File: src/rtl/regfile_seq_monitor_pkg.sv
// Shared types and constants for the register-file sequence monitor.
// Default widths here also size the table entry struct.
package regfile_mon_pkg;
    localparam int MON_XLEN  = 32;
    localparam int MON_NREG  = 32;
    localparam int MON_AW    = $clog2(MON_NREG);
    localparam int MON_DEPTH = 8;
    localparam int MON_TO_W  = 24;

    typedef enum logic [1:0] {IDLE, RUN, PASS, FAIL} state_e;

    typedef struct packed {
        logic [MON_AW-1:0]   raddr;
        logic [MON_XLEN-1:0] value;
    } entry_t;

    localparam logic [MON_AW-1:0] X0_ADDR = '0;
endpackage

File: src/rtl/regfile_seq_monitor_if.sv
// Snoop, configuration and status bundle for regfile_seq_monitor.
interface regfile_seq_monitor_if #(
    parameter int XLEN  = 32,
    parameter int NREG  = 32,
    parameter int DEPTH = 8,
    parameter int TO_W  = 24,
    localparam int AW   = $clog2(NREG),
    localparam int IW   = $clog2(DEPTH)
);
    logic            rf_we;
    logic [AW-1:0]   rf_waddr;
    logic [XLEN-1:0] rf_wdata;
    logic            cfg_we;
    logic [IW-1:0]   cfg_idx;
    logic [AW-1:0]   cfg_raddr;
    logic [XLEN-1:0] cfg_value;
    logic [IW:0]     cfg_count;
    logic            cfg_ordered;
    logic [TO_W-1:0] cfg_timeout;
    logic            start;
    logic            abort;
    logic            busy;
    logic            pass;
    logic            fail;
    logic            timed_out;
    logic [DEPTH-1:0] matched;
    logic [IW:0]     match_cnt;

    modport master (
        output rf_we, rf_waddr, rf_wdata, cfg_we, cfg_idx, cfg_raddr, cfg_value,
               cfg_count, cfg_ordered, cfg_timeout, start, abort,
        input  busy, pass, fail, timed_out, matched, match_cnt
    );
    modport slave (
        input  rf_we, rf_waddr, rf_wdata, cfg_we, cfg_idx, cfg_raddr, cfg_value,
               cfg_count, cfg_ordered, cfg_timeout, start, abort,
        output busy, pass, fail, timed_out, matched, match_cnt
    );
endinterface

File: src/rtl/regfile_seq_monitor_entry_cmp.sv
// Per-entry compare of the snooped write (and, with MON_SHADOW_EN, the shadow
// register value) against one expected (register, value) pair. x0 never matches.
module regfile_mon_entry_cmp
    import regfile_mon_pkg::*;
#(
    parameter int XLEN = 32,
    parameter int AW   = 5
) (
    input  logic [AW-1:0]   raddr,
    input  logic [XLEN-1:0] value,
    input  logic            rf_we,
    input  logic [AW-1:0]   rf_waddr,
    input  logic [XLEN-1:0] rf_wdata,
`ifdef MON_SHADOW_EN
    input  logic [XLEN-1:0] sh_val,
`endif
    output logic            hit
);
    logic not_x0;
    logic wr_hit;

    assign not_x0 = (raddr != AW'(X0_ADDR));
    assign wr_hit = rf_we && (rf_waddr == raddr) && (rf_wdata == value);

`ifdef MON_SHADOW_EN
    assign hit = not_x0 && (wr_hit || (sh_val == value));
`else
    assign hit = not_x0 && wr_hit;
`endif
endmodule

File: src/rtl/regfile_seq_monitor.sv
// Regfile write-port sequence monitor: checks a programmable (reg, value) table
// in-order or any-order with a cycle timeout. MON_SHADOW_EN adds level matching.
module regfile_seq_monitor
    import regfile_mon_pkg::*;
#(
    parameter int XLEN  = MON_XLEN,
    parameter int NREG  = MON_NREG,
    parameter int DEPTH = MON_DEPTH,
    parameter int TO_W  = MON_TO_W,
    localparam int AW   = $clog2(NREG),
    localparam int IW   = $clog2(DEPTH)
) (
    input logic            wb_clk_i,
    input logic            wb_rst_i,
    regfile_seq_monitor_if.slave bus
);
    state_e           state_q, state_d;
    entry_t           tbl [DEPTH];
    logic [IW:0]      cnt_q;
    logic             ord_q;
    logic [TO_W-1:0]  to_q, timer_q, timer_d;
    logic [IW:0]      ptr_q, ptr_d;
    logic [DEPTH-1:0] matched_q, matched_d, hit, active;
    logic             timed_out_q, timed_out_d;
    logic [IW:0]      match_cnt_q;
    logic             latch;

`ifdef MON_SHADOW_EN
    logic [XLEN-1:0] shadow [NREG];
`endif

    for (genvar i = 0; i < DEPTH; i++) begin : g_ent
        assign active[i] = ((IW+1)'(i) < cnt_q);
        regfile_mon_entry_cmp #(.XLEN(XLEN), .AW(AW)) u_cmp (
            .raddr    (tbl[i].raddr),
            .value    (tbl[i].value),
            .rf_we    (bus.rf_we),
            .rf_waddr (bus.rf_waddr),
            .rf_wdata (bus.rf_wdata),
`ifdef MON_SHADOW_EN
            .sh_val   (shadow[tbl[i].raddr]),
`endif
            .hit      (hit[i])
        );
    end

    always_comb begin
        state_d     = state_q;
        matched_d   = matched_q;
        ptr_d       = ptr_q;
        timer_d     = timer_q;
        timed_out_d = timed_out_q;
        latch       = 1'b0;
        if (bus.abort) begin
            state_d     = IDLE;
            matched_d   = '0;
            ptr_d       = '0;
            timer_d     = '0;
            timed_out_d = 1'b0;
        end else begin
            case (state_q)
                RUN: begin
                    // Ordered mode advances at most one entry per cycle.
                    if (ord_q) begin
                        if (ptr_q < cnt_q && hit[ptr_q[IW-1:0]]) begin
                            matched_d[ptr_q[IW-1:0]] = 1'b1;
                            ptr_d = ptr_q + (IW+1)'(1);
                        end
                    end else begin
                        matched_d = matched_q | (hit & active);
                    end
                    timer_d = (timer_q == '1) ? timer_q : timer_q + TO_W'(1);
                    if ((matched_d & active) == active) begin
                        state_d = PASS;
                    end else if (to_q != '0 && timer_q == to_q) begin
                        state_d     = FAIL;
                        timed_out_d = 1'b1;
                    end
                end
                default: begin
                    if (bus.start) begin
                        state_d     = RUN;
                        matched_d   = '0;
                        ptr_d       = '0;
                        timer_d     = '0;
                        timed_out_d = 1'b0;
                        latch       = 1'b1;
                    end
                end
            endcase
        end
    end

    always_ff @(posedge wb_clk_i) begin
        if (wb_rst_i) begin
            state_q     <= IDLE;
            cnt_q       <= '0;
            ord_q       <= 1'b0;
            to_q        <= '0;
            timer_q     <= '0;
            ptr_q       <= '0;
            matched_q   <= '0;
            timed_out_q <= 1'b0;
            match_cnt_q <= '0;
            for (int i = 0; i < DEPTH; i++) tbl[i] <= '0;
        end else begin
            state_q     <= state_d;
            timer_q     <= timer_d;
            ptr_q       <= ptr_d;
            matched_q   <= matched_d;
            timed_out_q <= timed_out_d;
            match_cnt_q <= (IW+1)'($countones(matched_d));
            if (latch) begin
                cnt_q <= bus.cfg_count;
                ord_q <= bus.cfg_ordered;
                to_q  <= bus.cfg_timeout;
            end
            if (bus.cfg_we && state_q != RUN && {1'b0, bus.cfg_idx} < (IW+1)'(DEPTH)) begin
                tbl[bus.cfg_idx].raddr <= bus.cfg_raddr;
                tbl[bus.cfg_idx].value <= bus.cfg_value;
            end
        end
    end

`ifdef MON_SHADOW_EN
    always_ff @(posedge wb_clk_i) begin
        if (wb_rst_i) begin
            for (int r = 0; r < NREG; r++) shadow[r] <= '0;
        end else if (bus.rf_we) begin
            shadow[bus.rf_waddr] <= bus.rf_wdata;
        end
    end
`endif

    assign bus.busy      = (state_q == RUN);
    assign bus.pass      = (state_q == PASS);
    assign bus.fail      = (state_q == FAIL);
    assign bus.timed_out = timed_out_q;
    assign bus.matched   = matched_q;
    assign bus.match_cnt = match_cnt_q;
endmodule
File: src/flat_wrapper.sv
// flat-port wrapper written by rule: the top's interface ports become plain ports
module regfile_seq_monitor_flat import regfile_mon_pkg::*;
#(
    parameter int XLEN  = MON_XLEN,
    parameter int NREG  = MON_NREG,
    parameter int DEPTH = MON_DEPTH,
    parameter int TO_W  = MON_TO_W,
    localparam int AW   = $clog2(NREG),
    localparam int IW   = $clog2(DEPTH)
)
  (wb_clk_i, wb_rst_i, bus_rf_we, bus_rf_waddr, bus_rf_wdata, bus_cfg_we, bus_cfg_idx, bus_cfg_raddr, bus_cfg_value, bus_cfg_count, bus_cfg_ordered, bus_cfg_timeout, bus_start, bus_abort, bus_busy, bus_pass, bus_fail, bus_timed_out, bus_matched, bus_match_cnt);
  regfile_seq_monitor_if #(.XLEN(XLEN), .NREG(NREG), .DEPTH(DEPTH), .TO_W(TO_W)) bus_i ();
  input logic wb_clk_i;
  input logic wb_rst_i;
  input wire logic [$bits(bus_i.rf_we)-1:0] bus_rf_we;
  input wire logic [$bits(bus_i.rf_waddr)-1:0] bus_rf_waddr;
  input wire logic [$bits(bus_i.rf_wdata)-1:0] bus_rf_wdata;
  input wire logic [$bits(bus_i.cfg_we)-1:0] bus_cfg_we;
  input wire logic [$bits(bus_i.cfg_idx)-1:0] bus_cfg_idx;
  input wire logic [$bits(bus_i.cfg_raddr)-1:0] bus_cfg_raddr;
  input wire logic [$bits(bus_i.cfg_value)-1:0] bus_cfg_value;
  input wire logic [$bits(bus_i.cfg_count)-1:0] bus_cfg_count;
  input wire logic [$bits(bus_i.cfg_ordered)-1:0] bus_cfg_ordered;
  input wire logic [$bits(bus_i.cfg_timeout)-1:0] bus_cfg_timeout;
  input wire logic [$bits(bus_i.start)-1:0] bus_start;
  input wire logic [$bits(bus_i.abort)-1:0] bus_abort;
  output wire logic [$bits(bus_i.busy)-1:0] bus_busy;
  output wire logic [$bits(bus_i.pass)-1:0] bus_pass;
  output wire logic [$bits(bus_i.fail)-1:0] bus_fail;
  output wire logic [$bits(bus_i.timed_out)-1:0] bus_timed_out;
  output wire logic [$bits(bus_i.matched)-1:0] bus_matched;
  output wire logic [$bits(bus_i.match_cnt)-1:0] bus_match_cnt;
  assign bus_i.rf_we = bus_rf_we;
  assign bus_i.rf_waddr = bus_rf_waddr;
  assign bus_i.rf_wdata = bus_rf_wdata;
  assign bus_i.cfg_we = bus_cfg_we;
  assign bus_i.cfg_idx = bus_cfg_idx;
  assign bus_i.cfg_raddr = bus_cfg_raddr;
  assign bus_i.cfg_value = bus_cfg_value;
  assign bus_i.cfg_count = bus_cfg_count;
  assign bus_i.cfg_ordered = bus_cfg_ordered;
  assign bus_i.cfg_timeout = bus_cfg_timeout;
  assign bus_i.start = bus_start;
  assign bus_i.abort = bus_abort;
  assign bus_busy = bus_i.busy;
  assign bus_pass = bus_i.pass;
  assign bus_fail = bus_i.fail;
  assign bus_timed_out = bus_i.timed_out;
  assign bus_matched = bus_i.matched;
  assign bus_match_cnt = bus_i.match_cnt;
  regfile_seq_monitor #(.XLEN(XLEN), .NREG(NREG), .DEPTH(DEPTH), .TO_W(TO_W)) u_core (.wb_clk_i(wb_clk_i), .wb_rst_i(wb_rst_i), .bus(bus_i));
endmodule
File: config.mk
export PLATFORM = ihp-sg13g2
export DESIGN_NAME = regfile_seq_monitor_flat
export DESIGN_NICKNAME = d
export VERILOG_FILES = /design/src/rtl/regfile_seq_monitor_pkg.sv /design/src/rtl/regfile_seq_monitor_if.sv /design/src/rtl/regfile_seq_monitor_entry_cmp.sv /design/src/rtl/regfile_seq_monitor.sv /design/src/flat_wrapper.sv
export SDC_FILE = /design/constraint.sdc
export NUM_CORES = 1
export LEC_CHECK = 0
export ABC_CLOCK_PERIOD_IN_PS = 5800
export BUFFER_PORTS_ARGS = -buffer_cell sg13g2_buf_2
export CAP_MARGIN = 20
export CORE_MARGIN = 20
export CORE_UTILIZATION = 45
export CTS_CLUSTER_DIAMETER = 200
export CTS_CLUSTER_SIZE = 8
export DETAILED_ROUTE_END_ITERATION = 8
export PLACE_DENSITY = 0.66
export RECOVER_POWER = 50
export SLEW_MARGIN = 20
export SYNTH_ARGS = -nofsm -noshare
export SYNTH_HDL_FRONTEND = slang
export SYNTH_SLANG_ARGS = --single-unit
File: constraint.sdc
create_clock -name wb_clk_i -period 5.8 [get_ports wb_clk_i]
set_clock_uncertainty 0.15 [all_clocks]
set_input_delay 1.74 -clock wb_clk_i [delete_from_list [all_inputs] [get_ports wb_clk_i]]
set_output_delay 1.74 -clock wb_clk_i [all_outputs]
set_load 0.005 [all_outputs]
* Word level (Yosys, flattened, before mapping) *
Memory sizes are Yosys's and may differ from the RTL's.
Cells that the tools add are included.
Widths: inputs -> output; s select.

word-level totals
  memories kept = 1
  output and inout bits = 16
  word-level logic and storage cells = 144
  flip-flop bits (word level) = 72
  memory bits (writable) = 296

memories
  memory      depth  bits a word  rd ports  clocked after Yosys merged registers in  wr ports  RTL line                   text
  u_core.tbl  8      37           8         0                                        8         regfile_seq_monitor.sv:18  entry_t tbl [DEPTH];

operators by class
  order comparisons = 11
  mux-type cells = 37
  equal/unequal tests = 29
  bitwise operators = 4
  $add $sub $neg = 9
  reduce and logical (&&, ||, !) cells = 44

operators with widths
  kind                   number
  $eq 32x32->1           8
  $mux 24                3
  $mux 8                 7
  $eq 5x5->1             8
  $reduce_bool 5->1      8
  $mux 37                1
  $reduce_or 37->1       1
  $logic_and 1x1->1      28
  $add 24x1->24 const B  1
  $eq 24x24->1           1
  $eq 24x24->1 const B   1
  $reduce_bool 24->1     1
  $and 8x8->8            2
  $lt 3x4->1 const A     4
  $mux 4                 4
  $or 8x8->8             2
  $mux 1                 15
  $add 4x4->4            3
  $add 1x1->2            4
  $eq 8x8->1             1
  $lt 1x4->1 const A     2
  $lt 2x4->1 const A     2
  $mux 2                 4
  $ne 2x1->1 const B     4
  other kinds (15)       19

* Longest topological paths before layout *
Gate-level depths: netlist (run 1).
An unclocked memory read counts as a cell.

  depth in word-level cells = 17
  mapped depth = 15

* Modules after synthesis *
A second synthesis (run 1) with hierarchy kept.

second synthesis, totals
  cell total of the unflattened synthesis = 2444
  area, all modules = 38277.1 um^2

modules (own cells, without submodules)
  module                 area each (um^2)  seq. area each (um^2)  cells each  instances
  regfile_seq_monitor    31688.4           18027.9                1900        1
  regfile_mon_entry_cmp  823.6             0.0                    68          8

* Least setup slack after synthesis (run 1) *
Ideal clock, no wire load.

  path type = input to register
  from = input port bus_rf_waddr[3]
  to = register u_core.match_cnt_q[1], in the netlist u_core.bus.match_cnt[1]
  setup slack = 2.157 ns
  stages = 14
  data arrival time = 3.371 ns
  data required time = 5.528 ns
  buffers on the path = 3
  cells stage by stage = buf_8 -> nand2b_1 -> nand4_1 -> or4_1 -> nor4_2 -> a22oi_1 -> buf_4 -> a221oi_1 -> or2_1 -> buf_8 -> nand4_1 -> a21o_1 -> and3_1 -> mux2_1

between the ends
  word-level cells in the longest chain between the ends = 16
  elaborated cells on any way between the ends = 50
  classes of those cells = add/sub: 7; eq/ne: 8; mux: 8; bitwise: 2; reduce/logical: 25

ends and longest elaborated chain
  item                                   RTL line                             text
  start, declared                        flat_wrapper.sv:16                   input wire logic [$bits(bus_i.rf_waddr)-1:0] bus_rf_waddr;
  $eq 5x5->1                             regfile_seq_monitor_entry_cmp.sv:23  assign wr_hit = rf_we && (rf_waddr == raddr) && (rf_wdata == value);
  $logic_and 1x1->1 (2 in series)        regfile_seq_monitor_entry_cmp.sv:23
  $logic_and 1x1->1                      regfile_seq_monitor_entry_cmp.sv:28  assign hit = not_x0 && wr_hit;
  $bmux 1 s3                             regfile_seq_monitor.sv:65            if (ptr_q < cnt_q && hit[ptr_q[IW-1:0]]) begin
  $mux 1 (implied by the code)           regfile_seq_monitor.sv:65
  $logic_and 1x1->1                      regfile_seq_monitor.sv:65
  $mux 8                                 regfile_seq_monitor.sv:65
  $mux 8 (*)                             regfile_seq_monitor.sv:64            if (ord_q) begin
  $mux 8 (*)                             regfile_seq_monitor.sv:61            case (state_q)
  $mux 8 (*)                             regfile_seq_monitor.sv:54            if (bus.abort) begin
  $mux 8 (*)                             regfile_seq_monitor.sv:61
  $mux 8 (*)                             regfile_seq_monitor.sv:54
  $add 1x1->2 (implied by the code)      regfile_seq_monitor.sv:112           match_cnt_q <= (IW+1)'($countones(matched_d));
  $add 4x4->4 (implied by the code)      regfile_seq_monitor.sv:112
  $add 4x4->4 (implied by the code) (*)  regfile_seq_monitor.sv:112
  end signal, assigned                   regfile_seq_monitor.sv:112
  end, declared                          regfile_seq_monitor.sv:25            logic [IW:0] match_cnt_q;

Mark *: on every way between the ends. The rest lies on a longest branch, timed or not. The select of a mux whose other input is x is not followed.
A chain may end at the register's enable or synchronous reset.

* Final worst setup path (run 1) *
  from = input port bus_rf_wdata[9]
  to = register u_core.match_cnt_q[1], in the netlist u_core.bus.match_cnt[1]

between the ends
  word-level cells in the longest chain between the ends = 15
  elaborated cells on any way between the ends = 42
  classes of those cells = add/sub: 7; eq/ne: 8; mux: 8; bitwise: 2; reduce/logical: 17

ends and longest elaborated chain
  item                                   RTL line                             text
  start, declared                        flat_wrapper.sv:17                   input wire logic [$bits(bus_i.rf_wdata)-1:0] bus_rf_wdata;
  $eq 32x32->1                           regfile_seq_monitor_entry_cmp.sv:23
  $logic_and 1x1->1                      regfile_seq_monitor_entry_cmp.sv:23
  $logic_and 1x1->1                      regfile_seq_monitor_entry_cmp.sv:28
  $bmux 1 s3                             regfile_seq_monitor.sv:65
  $mux 1 (implied by the code)           regfile_seq_monitor.sv:65
  $logic_and 1x1->1                      regfile_seq_monitor.sv:65
  $mux 8                                 regfile_seq_monitor.sv:65
  $mux 8 (*)                             regfile_seq_monitor.sv:64
  $mux 8 (*)                             regfile_seq_monitor.sv:61
  $mux 8 (*)                             regfile_seq_monitor.sv:54
  $mux 8 (*)                             regfile_seq_monitor.sv:61
  $mux 8 (*)                             regfile_seq_monitor.sv:54
  $add 1x1->2 (implied by the code)      regfile_seq_monitor.sv:112
  $add 4x4->4 (implied by the code)      regfile_seq_monitor.sv:112
  $add 4x4->4 (implied by the code) (*)  regfile_seq_monitor.sv:112

Marked as above.

==> reports/results.ini, run 1 <==
[cts]
cts_root_buffer = buf_16
cts_tree = built
cts_resized = 0
cts_sinks = 368
insertion_delay_ps = 290
htree_levels = 3
postCtsSetupRepairBufs = 0
cts_made_buffers = 55
postCtsHoldBufs = 0
path_clk_slew_ps = 20
clock_path_buffers = 3

[drt]
firstDrtPassIters = 5
drc = 0
via_count = 19500
post_drt_via_cell_ratio = 6.35
drtIter0Drc = 1664
wl_mm = 108
wl_per_cell_um = 35.4
ant_nets = 0

[logic_synthesis]
syn-mean-instance-area_um2 = 15.2
synthDistinctLibCells = 35
synthCells = 2571
yosysTopAreaCell = dfrbpq_1
synth_top_area_share_pct = 46.0
syn_area_um2 = 39200
synth_warnings = 1
ys_seq_elements = 368
yosys-top-cells-area = dfrbpq_1 46%, nand2_1 13%, o21ai_1 7.6%, xnor2_1 5.7%, xor2_1 5.1%
yosysSeqAreaShare_pct = 46.0

[timing]
layout_setup_ws_ps = 1240
slew_violations = 0
hold_viol = 0
rsz0062_at_grt = false
setup_viol = 0
setup_tns_ps = 0
period_share_pct = 78.6
drv_fanout = 0
fmax_mhz = 219
timing.hold.ws_ps = 150
period_needed_ps = 4560
worst_pin_slew_ps = 642
timing.slew.headroom_pct = 74.4

[pwr]
p_int_w = 0.00506
powerDensity_nw_per_um2 = 139
comb_power_share_pct = 6.5
p_leak_nw = 2770
power_switching_w = 0.00108
ir_drop_mv = 6.35
power.switching_fraction_pct = 17.6
clkPwrFrac_pct = 35.9
p_seq_share_pct = 57.6
total_power_w = 0.00614

[cells_and_area]
postLayoutCoreUtil_pct = 51.6
nets = 3176
drive_gt1_share_pct = 5.58
antennaDiodeCount = 0
syn2layout_area_growth_pct = 13.0

[floorplanning]
initial_core_util_pct = 45.7
dieHeight_um = 335
top_level_ports = 128
die-area_um2 = 112000
fp-row-count = 77
die_x_um = 335
core_um2 = 85800
n_tap_cell = 0

[critical_path]
end_kind = register
crit_type = in -> reg
crit_chain = buf_2, buf_1, xor2_1, nor4_1, nand4_1, nor4_1, nand3_1, a22oi_1, or3_1, nand4_1, a21o_1, and3_1, mux2_1
worstPathMaxFanout = 7
crit_arrival_ps = 4570
crit_buf_inv = 2
cpLargestDelayFamily = simple AND/OR/NAND/NOR gates
cp-start-kind = input port
cp_slowest_cell = nor4_1
cpPeakStageDelay_ps = 490
crit_required_ps = 5810

[global_routing]
grt_pass1_vias = 18700
grt_max_degree = 9
grt_antenna_before_repair = 1
grt_overflow = 0
grt_pass1_wl_mm = 153
track_usage_pct = 12.3

[placement]
dp_slack_ps = 1080
place_congestion = 0.612
portBuffers = 127
place_hpwl_mm = 89.1

[run]
max-cap-violations = 0

[min_path]
hold_path.class = reg -> reg

[run_status]
status = completed

==> final timing paths <==
path	start	end	slack (ps)	cells past startpoint
setup / recovery	bus_rf_wdata[9]	u_core.bus.match_cnt[1]$_SDFF_PP0_	1240	13
setup reg to reg	u_core.tbl[7][27]$_SDFFCE_PN0P_	u_core.bus.match_cnt[1]$_SDFF_PP0_	2830	11
hold / removal	u_core.tbl[1][3]$_SDFFCE_PN0P_	u_core.tbl[1][3]$_SDFFCE_PN0P_	150	2
hold reg to reg	u_core.tbl[1][3]$_SDFFCE_PN0P_	u_core.tbl[1][3]$_SDFFCE_PN0P_	150	2
==> stage by stage <==
step,instances,area [um^2]
after floorplan,2938,41800
after global placement,3007,41800
after detailed placement,3007,41800
after CTS,3064,44300
after global routing,3064,44300
final,3064,44300
==> worst register-to-register path, stage by stage (launching register included) <==
cell and delay (ps):
dfrbpq_1 200, xor2_1 200, nor4_1 310, nand4_1 240, nor4_1 490, nand3_1 280
a22oi_1 260, or3_1 190, nand4_1 170, a21o_1 170, and3_1 90, mux2_1 110
==> flip-flops by register name (all words and copies together), names as in the netlist <==
signal	cells
u_core.state_q	2
u_core.bus.match_cnt	4
u_core.tbl	296
u_core.ord_q	1
u_core.to_q	24
u_core.bus.matched	8
u_core.bus.timed_out	1
u_core.ptr_q	4
u_core.timer_q	24
u_core.cnt_q	4
==> cell usage in the layout (no fill, tap or decap), types with 67 or more instances in the layout <==
master and n:
o21ai_1 328, xnor2_1 155, nand4_1 86, nand2_1 688, nor2_1 67, buf_2 107, buf_1 218, xor2_1 139
tiehi 368, a21oi_1 87, nand2b_1 89, dfrbpq_1 368
==> cells by family after synthesis <==
logic type,count (synthesis),synth area share [%]
AOI/OAI and AO/OA,450,10.7
and+or+nand+nor,1152,24.6
other,1,0.0185
muxes,7,0.324
DFF,368,46.0
buffers and inverters,299,7.44
xor gates and xnor gates,294,10.9
==> layer usage <==
metal   track usage, %  routed length [um]  up-vias
Metal1               -                   -     9388
Metal2            29.6               51400     9037
Metal3            18.4               45000      976
Metal4            2.63               11200       59
Metal5           0.170                 743        -
==> final cells by class <==
| cell class | instances | area (um^2) |
|---|---|---|
| Clock buffer | 57 | 2590 |
| Fill cell | 4981 | 41500 |
| Inverter | 43 | 234 |
| Multi-Input combinational cell | 1903 | 18200 |
| Sequential cell | 368 | 18000 |
| Tie cell | 368 | 2670 |
| Timing Repair Buffer | 325 | 2550 |
==> synthesized netlist by cell type, drive strengths merged <==
cell	n
nor2	67
dfrbpq	368
nand3	36
a21o	17
and4	10
xor2	139
nand3b	6
tiehi	1
inv	43
nor3	44
nor4	64
and3	14
nand2b	89
a22oi	10
or3	9
nand4	86
or4	8
xnor2	155
mux2	7
or2	6
and2	14
a221oi	6
a21oi	89
o21ai	328
buf	256
nand2	688
nor2b	11
==> power by group through the flow <==
stage	combinational [W]	sequential, W	clock, W
6_report	0.000397	0.00354	0.00221
4_1_cts	0.000386	0.00354	0.00221
2_1_floorplan	0.000266	0.00355	0
3_3_place_gp	0.000379	0.00357	0
3_5_place_dp	0.000383	0.00357	0
5_1_grt	0.000429	0.00354	0.00230
Note: power is estimated with default switching activity, not from simulation.
==> inputs of run 2 (changes only) <==
--- a/config.mk
+++ b/config.mk
@@ -5,7 +5,8 @@
 export SDC_FILE = /design/constraint.sdc
 export NUM_CORES = 1
 export LEC_CHECK = 0
-export ABC_CLOCK_PERIOD_IN_PS = 5800
+export ABC_AREA = 1
+export ABC_CLOCK_PERIOD_IN_PS = 4600
 export BUFFER_PORTS_ARGS = -buffer_cell sg13g2_buf_2
 export CAP_MARGIN = 20
 export CORE_MARGIN = 20
==> constraint.sdc (replaced) <==
create_clock -name wb_clk_i -period 4.6 [get_ports wb_clk_i]
set_clock_uncertainty 0.15 [all_clocks]
set_input_delay 1.38 -clock wb_clk_i [delete_from_list [all_inputs] [get_ports wb_clk_i]]
set_output_delay 1.38 -clock wb_clk_i [all_outputs]
set_load 0.005 [all_outputs]
==> reports/results.ini, run 2 <==
[cells_and_area]
syn2layout_area_growth_pct = 16.0
largest_register = u_core.tbl
antennaDiodeCount = 0
largest_register_ffs = 296
final_cell_mix = 687 x nand2_1, 405 x o21ai_1, 368 x dfrbpq_1, 368 x tiehi, 302 x nor2_1
nets = 3462
drive_gt1_share_pct = 6.63
layout_commonest_cell = nand2_1
reg_top3 = u_core.tbl (296), u_core.timer_q (24), u_core.to_q (24)

[timing]
rsz0062_at_grt = false
drv_fanout = 0
worst_pin_slew_ps = 797
setup_tns_ps = 0
period_needed_ps = 3940
hold_viol = 0
layout_setup_ws_ps = 658
timing.hold.ws_ps = 137
timing.slew.headroom_pct = 68.2
fmax_mhz = 254
slew_violations = 0
period_share_pct = 85.7
setup_viol = 0

[pwr]
ir_drop_mv = 11.7
p_leak_nw = 2620
clkPwrFrac_pct = 35.5
p_int_w = 0.00638
powerDensity_nw_per_um2 = 176
comb_power_share_pct = 7.1
power_switching_w = 0.00142
p_seq_share_pct = 57.4
power.switching_fraction_pct = 18.2

[logic_synthesis]
yosysTopAreaCell = dfrbpq_1
synth_top_area_share_pct = 47.1
yosysSeqAreaShare_pct = 47.1
syn-mean-instance-area_um2 = 13.6
yosys-top-cells-area = dfrbpq_1 47%, nand2_1 13%, o21ai_1 9.6%, nor2_1 5.7%, inv_1 3.8%
yosysMostFrequentCell = nand2_1
syn_area_um2 = 38300
synthCells = 2806
yosys-top-cells-count = 687 x nand2_1, 405 x o21ai_1, 368 x dfrbpq_1
synth-main-ff-cell = dfrbpq_1
synthDistinctLibCells = 33
synth_warnings = 1
ys_seq_elements = 368

[cts]
insertion_delay_ps = 290
htree_levels = 3
clock_path_buffers = 3
path_clk_slew_ps = 30
postCtsHoldBufs = 0
cts_root_buffer = buf_16
cts_tree = built
cts_made_buffers = 55
cts_sinks = 368
cts_resized = 0
postCtsSetupRepairBufs = 0

[placement]
place_hpwl_mm = 99.9
dp_slack_ps = 489
place_congestion = 0.736
portBuffers = 127

[drt]
firstDrtPassIters = 5
wl_per_cell_um = 35.8
post_drt_via_cell_ratio = 6.32
via_count = 21200
drc = 0
drtIter0Drc = 1857
ant_nets = 0
wl_mm = 120

[min_path]
hold_path.class = reg -> reg

[critical_path]
end_kind = register
crit_start = bus_rf_wdata[30]
crit_type = in -> reg
rr_startpoint = u_core.timer_q[0]$_SDFFE_PP0P_
r2r-end = u_core.timer_q[17]$_SDFFE_PP0P_
r2r_slack_ps = 1390
crit_arrival_ps = 3950
r2r.worst_path.cells = 28
worstPathMaxFanout = 7
crit_required_ps = 4600
crit_end = u_core.bus.match_cnt[2]$_SDFF_PP0_
cp-start-kind = input port

[floorplanning]
die-area_um2 = 110000
fp-row-count = 76
top_level_ports = 128
die_x_um = 332
dieHeight_um = 332
initial_core_util_pct = 45.7
n_tap_cell = 0
core_um2 = 83700

[global_routing]
grt_antenna_before_repair = 0
grt_pass1_wl_mm = 168
grt_max_degree = 9
grt_pass1_vias = 20700
grt_overflow = 0
track_usage_pct = 13.8

[run_status]
status = completed

[run]
max-cap-violations = 0

run 2: power by group through the flow:
stage,Sequential (W),Combinational [W],Clock (W)
finish,0.00447,0.000552,0.00277
global route,0.00448,0.000594,0.00288
CTS,0.00447,0.000528,0.00278
detailed placement,0.00451,0.000525,0
global placement,0.00451,0.000523,0
floorplan,0.00448,0.000330,0
run 2: worst min path at each step:
stage / from / end / slack [ps] / cells past startpoint
3_5_place_dp: u_core.tbl[1][0]$_SDFFCE_PN0P_ / u_core.tbl[1][0]$_SDFFCE_PN0P_ / 130 / 2
2_1_floorplan: u_core.tbl[0][20]$_SDFFCE_PN0P_ / u_core.tbl[0][20]$_SDFFCE_PN0P_ / 120 / 2
5_1_grt: u_core.tbl[1][0]$_SDFFCE_PN0P_ / u_core.tbl[1][0]$_SDFFCE_PN0P_ / 160 / 2
6_report: u_core.tbl[1][0]$_SDFFCE_PN0P_ / u_core.tbl[1][0]$_SDFFCE_PN0P_ / 140 / 2
3_3_place_gp: u_core.tbl[3][27]$_SDFFCE_PN0P_ / u_core.tbl[3][27]$_SDFFCE_PN0P_ / 130 / 2
4_1_cts: u_core.tbl[2][25]$_SDFFCE_PN0P_ / u_core.tbl[2][25]$_SDFFCE_PN0P_ / 140 / 2
run 2: cell families (layout without fill, tap and decap cells):
logic type             Yosys count  count (layout)  share of synthesized area [%]
AND/OR/NAND/NOR               1330            1330                           27.3
flip-flops                     368             368                           47.1
other                            1             368                         0.0190
buffers and inverters          431             608                           7.43
XOR/XNOR                       114             114                           4.32
AO/OA/AOI/OAI                  562             562                           13.8
run 2: per-stage QoR:
step	instance area, um^2	instances	power [W]	utilization, %
floorplan	40900	3173	0.00481	-
global placement	41900	3293	0.00503	50.0
detailed placement	41900	3293	0.00503	50.0
CTS	44400	3350	0.00778	53.1
global route	44400	3350	0.00795	53.1
finish	44400	3350	0.00780	53.1
run 2: layout make-up:
cell class | instances | area, um^2
Sequential cell | 368 | 18000
Fill cell | 4915 | 39300
Multi-Input combinational cell | 2006 | 17400
Clock buffer | 57 | 2590
Tie cell | 368 | 2670
Timing Repair Buffer | 274 | 2200
Inverter | 277 | 1530
run 2: critical path, cell delays in order:
cell,delay [ps]
buf_2,140
inv_2,70
buf_1,180
nand2_1,70
nand2_1,160
nor2_1,90
nand2_1,70
nor2_1,90
nand2_1,70
nor2_1,120
nand2_1,100
nor2b_1,70
nor2_1,50
nand3_1,100
nand3_1,90
nand2_1,70
nand2_1,60
nand2_1,70
nand3_1,160
nand2_1,100
nand2_1,80
a21oi_1,140
xor2_1,180
nand4_1,150
a21oi_1,100
run 2: routing by layer:
metal	up-vias	routed length, um	share of wire (%)	track usage, %
Metal3	1289	55500	46	23.7
Metal2	9699	50300	42	30.2
Metal5	-	2560	2.1	0.542
Metal1	9999	-	-	-
Metal4	179	11500	9.6	1.58
==> inputs of run 3 (changes only) <==
--- a/config.mk
+++ b/config.mk
@@ -9,12 +9,14 @@
 export ABC_CLOCK_PERIOD_IN_PS = 4600
 export BUFFER_PORTS_ARGS = -buffer_cell sg13g2_buf_2
 export CAP_MARGIN = 20
+export CELL_PAD_IN_SITES_DETAIL_PLACEMENT = 1
+export CELL_PAD_IN_SITES_GLOBAL_PLACEMENT = 2
 export CORE_MARGIN = 20
-export CORE_UTILIZATION = 45
+export CORE_UTILIZATION = 39
 export CTS_CLUSTER_DIAMETER = 200
-export CTS_CLUSTER_SIZE = 8
 export DETAILED_ROUTE_END_ITERATION = 8
-export PLACE_DENSITY = 0.66
+export MAX_ROUTING_LAYER = Metal4
+export PLACE_DENSITY = 0.85
 export RECOVER_POWER = 50
 export SLEW_MARGIN = 20
 export SYNTH_ARGS = -nofsm -noshare
==> reports/results.ini, run 3 (synthesis gave the netlist of run 2 again) <==
[cts]
cts_made_buffers = 55
cts_tree = built
postCtsSetupRepairBufs = 0
postCtsHoldBufs = 0
path_clk_slew_ps = 30
insertion_delay_ps = 310
cts_resized = 0
cts_root_buffer = buf_16
htree_levels = 3
clock_path_buffers = 3
cts_sinks = 368

[global_routing]
grt_pass1_wl_mm = 191
track_usage_pct = 19.4
grt_overflow = 0
grt_antenna_before_repair = 0
grt_pass1_vias = 21600
grt_max_degree = 9

[run]
max-cap-violations = 0

[drt]
drtIter0Drc = 1576
drc = 0
post_drt_via_cell_ratio = 6.25
wl_mm = 138
via_count = 21000
firstDrtPassIters = 5
ant_nets = 0
wl_per_cell_um = 41.0

[floorplanning]
core_um2 = 97000
fp-row-count = 82
die-area_um2 = 125000
top_level_ports = 128
n_tap_cell = 0
initial_core_util_pct = 39.5
dieHeight_um = 353
die_x_um = 353

[critical_path]
cpPeakStageDelay_ps = 300
crit_buf_inv = 4
crit_type = in -> reg
cpLargestDelayFamily = simple AND/OR/NAND/NOR gates
rr_startpoint = u_core.timer_q[0]$_SDFFE_PP0P_
crit_required_ps = 4630
cp_slowest_cell = buf_1
end_kind = register
timing.critical_path.mode_cell = nand2_1
crit_arrival_ps = 4350
worstPathMaxFanout = 8
cp-start-kind = input port
crit_chain = buf_2, inv_1, buf_1, a22oi_1, nand3_1, nor2_1, nand2_1, nor2_1, nand2_1, nor2_1, nor2_1, nand2_1, nand3_1, nand2_1, a21oi_1, nor3_1, inv_1, nand2_1, nand2_1, xor2_1, nand4_1, a21oi_1
crit_start = bus_rf_wdata[6]

[cells_and_area]
largest_register_ffs = 296
drive_gt1_share_pct = 6.69
postLayoutCoreUtil_pct = 45.9
fin_area_um2 = 44500
final_cell_mix = 687 x nand2_1, 405 x o21ai_1, 368 x dfrbpq_1, 368 x tiehi, 302 x nor2_1
reg_top3 = u_core.tbl (296), u_core.timer_q (24), u_core.to_q (24)
antennaDiodeCount = 0
nets = 3474
layout_commonest_cell = nand2_1
largest_register = u_core.tbl
syn2layout_area_growth_pct = 16.3

[pwr]
p_leak_nw = 3140
ir_drop_mv = 8.21
powerDensity_nw_per_um2 = 177

[placement]
portBuffers = 127
place_congestion = 0.855
place_hpwl_mm = 116
dp_slack_ps = 169
place_area_um2 = 42000

[timing]
rsz0062_at_grt = false
worst_pin_slew_ps = 850
slew_violations = 0
drv_fanout = 0
period_needed_ps = 4320
timing.slew.headroom_pct = 66.1
period_share_pct = 93.9
hold_viol = 0
fmax_mhz = 232
layout_setup_ws_ps = 283
setup_tns_ps = 0
setup_viol = 0

[run_status]
status = completed

[min_path]
hold_path.class = reg -> reg
min-delay-start = u_core.tbl[3][5]$_SDFFCE_PN0P_

[run 3: final cells by class]
class / instances / area (um^2)
clock buffer: 57 / 2590
sequential: 368 / 18000
multi-input combinational: 2006 / 17400
fill: 7046 / 52500
timing repair buffer: 286 / 2290
tie: 368 / 2670
inverter: 277 / 1530
[run 3: path summary, 6_finish.rpt]
path                                         to  slack (ps)  cells after the start
min              u_core.tbl[3][5]$_SDFFCE_PN0P_         140                      2
max          u_core.bus.match_cnt[2]$_SDFF_PP0_         280                     22
max reg2reg      u_core.timer_q[3]$_SDFFE_PP0P_        1120                     28
min reg2reg      u_core.tbl[3][5]$_SDFFCE_PN0P_         140                      2
[run 3: stage by stage]
step	hold WS [ps]	power, W	cells
after global placement	129	0.00507	3305
final	143	0.00786	3362
after CTS	145	0.00783	3362
after global routing	154	0.00802	3362
after floorplan	118	0.00481	3173
after detailed placement	136	0.00507	3305
[run 3: where the power goes]
group | internal, W | total (W) | switching, W
Combinational | 0.000152 | 0.000581 | 0.000429
Sequential | 0.00443 | 0.00448 | 0.0000552
Clock | 0.00180 | 0.00279 | 0.000992
[run 3: per-layer routing]
metal / vias to the layer above / routed length, um / GRT usage [%]
Metal1: 10000 / - / -
Metal5: - / 0 / -
Metal3: 890 / 69200 / 25.5
Metal4: 0 / 8700 / 0.652
Metal2: 10100 / 60000 / 30.5
[run 3: worst reg2reg max path, delay by kind of cell, from the launching register on]
| kind | cells | stage delay, ps |
|---|---|---|
| flops | 1 | 240 |
| buf+inv | 3 | 510 |
| simple gates | 23 | 2260 |
| compound gates | 2 | 150 |
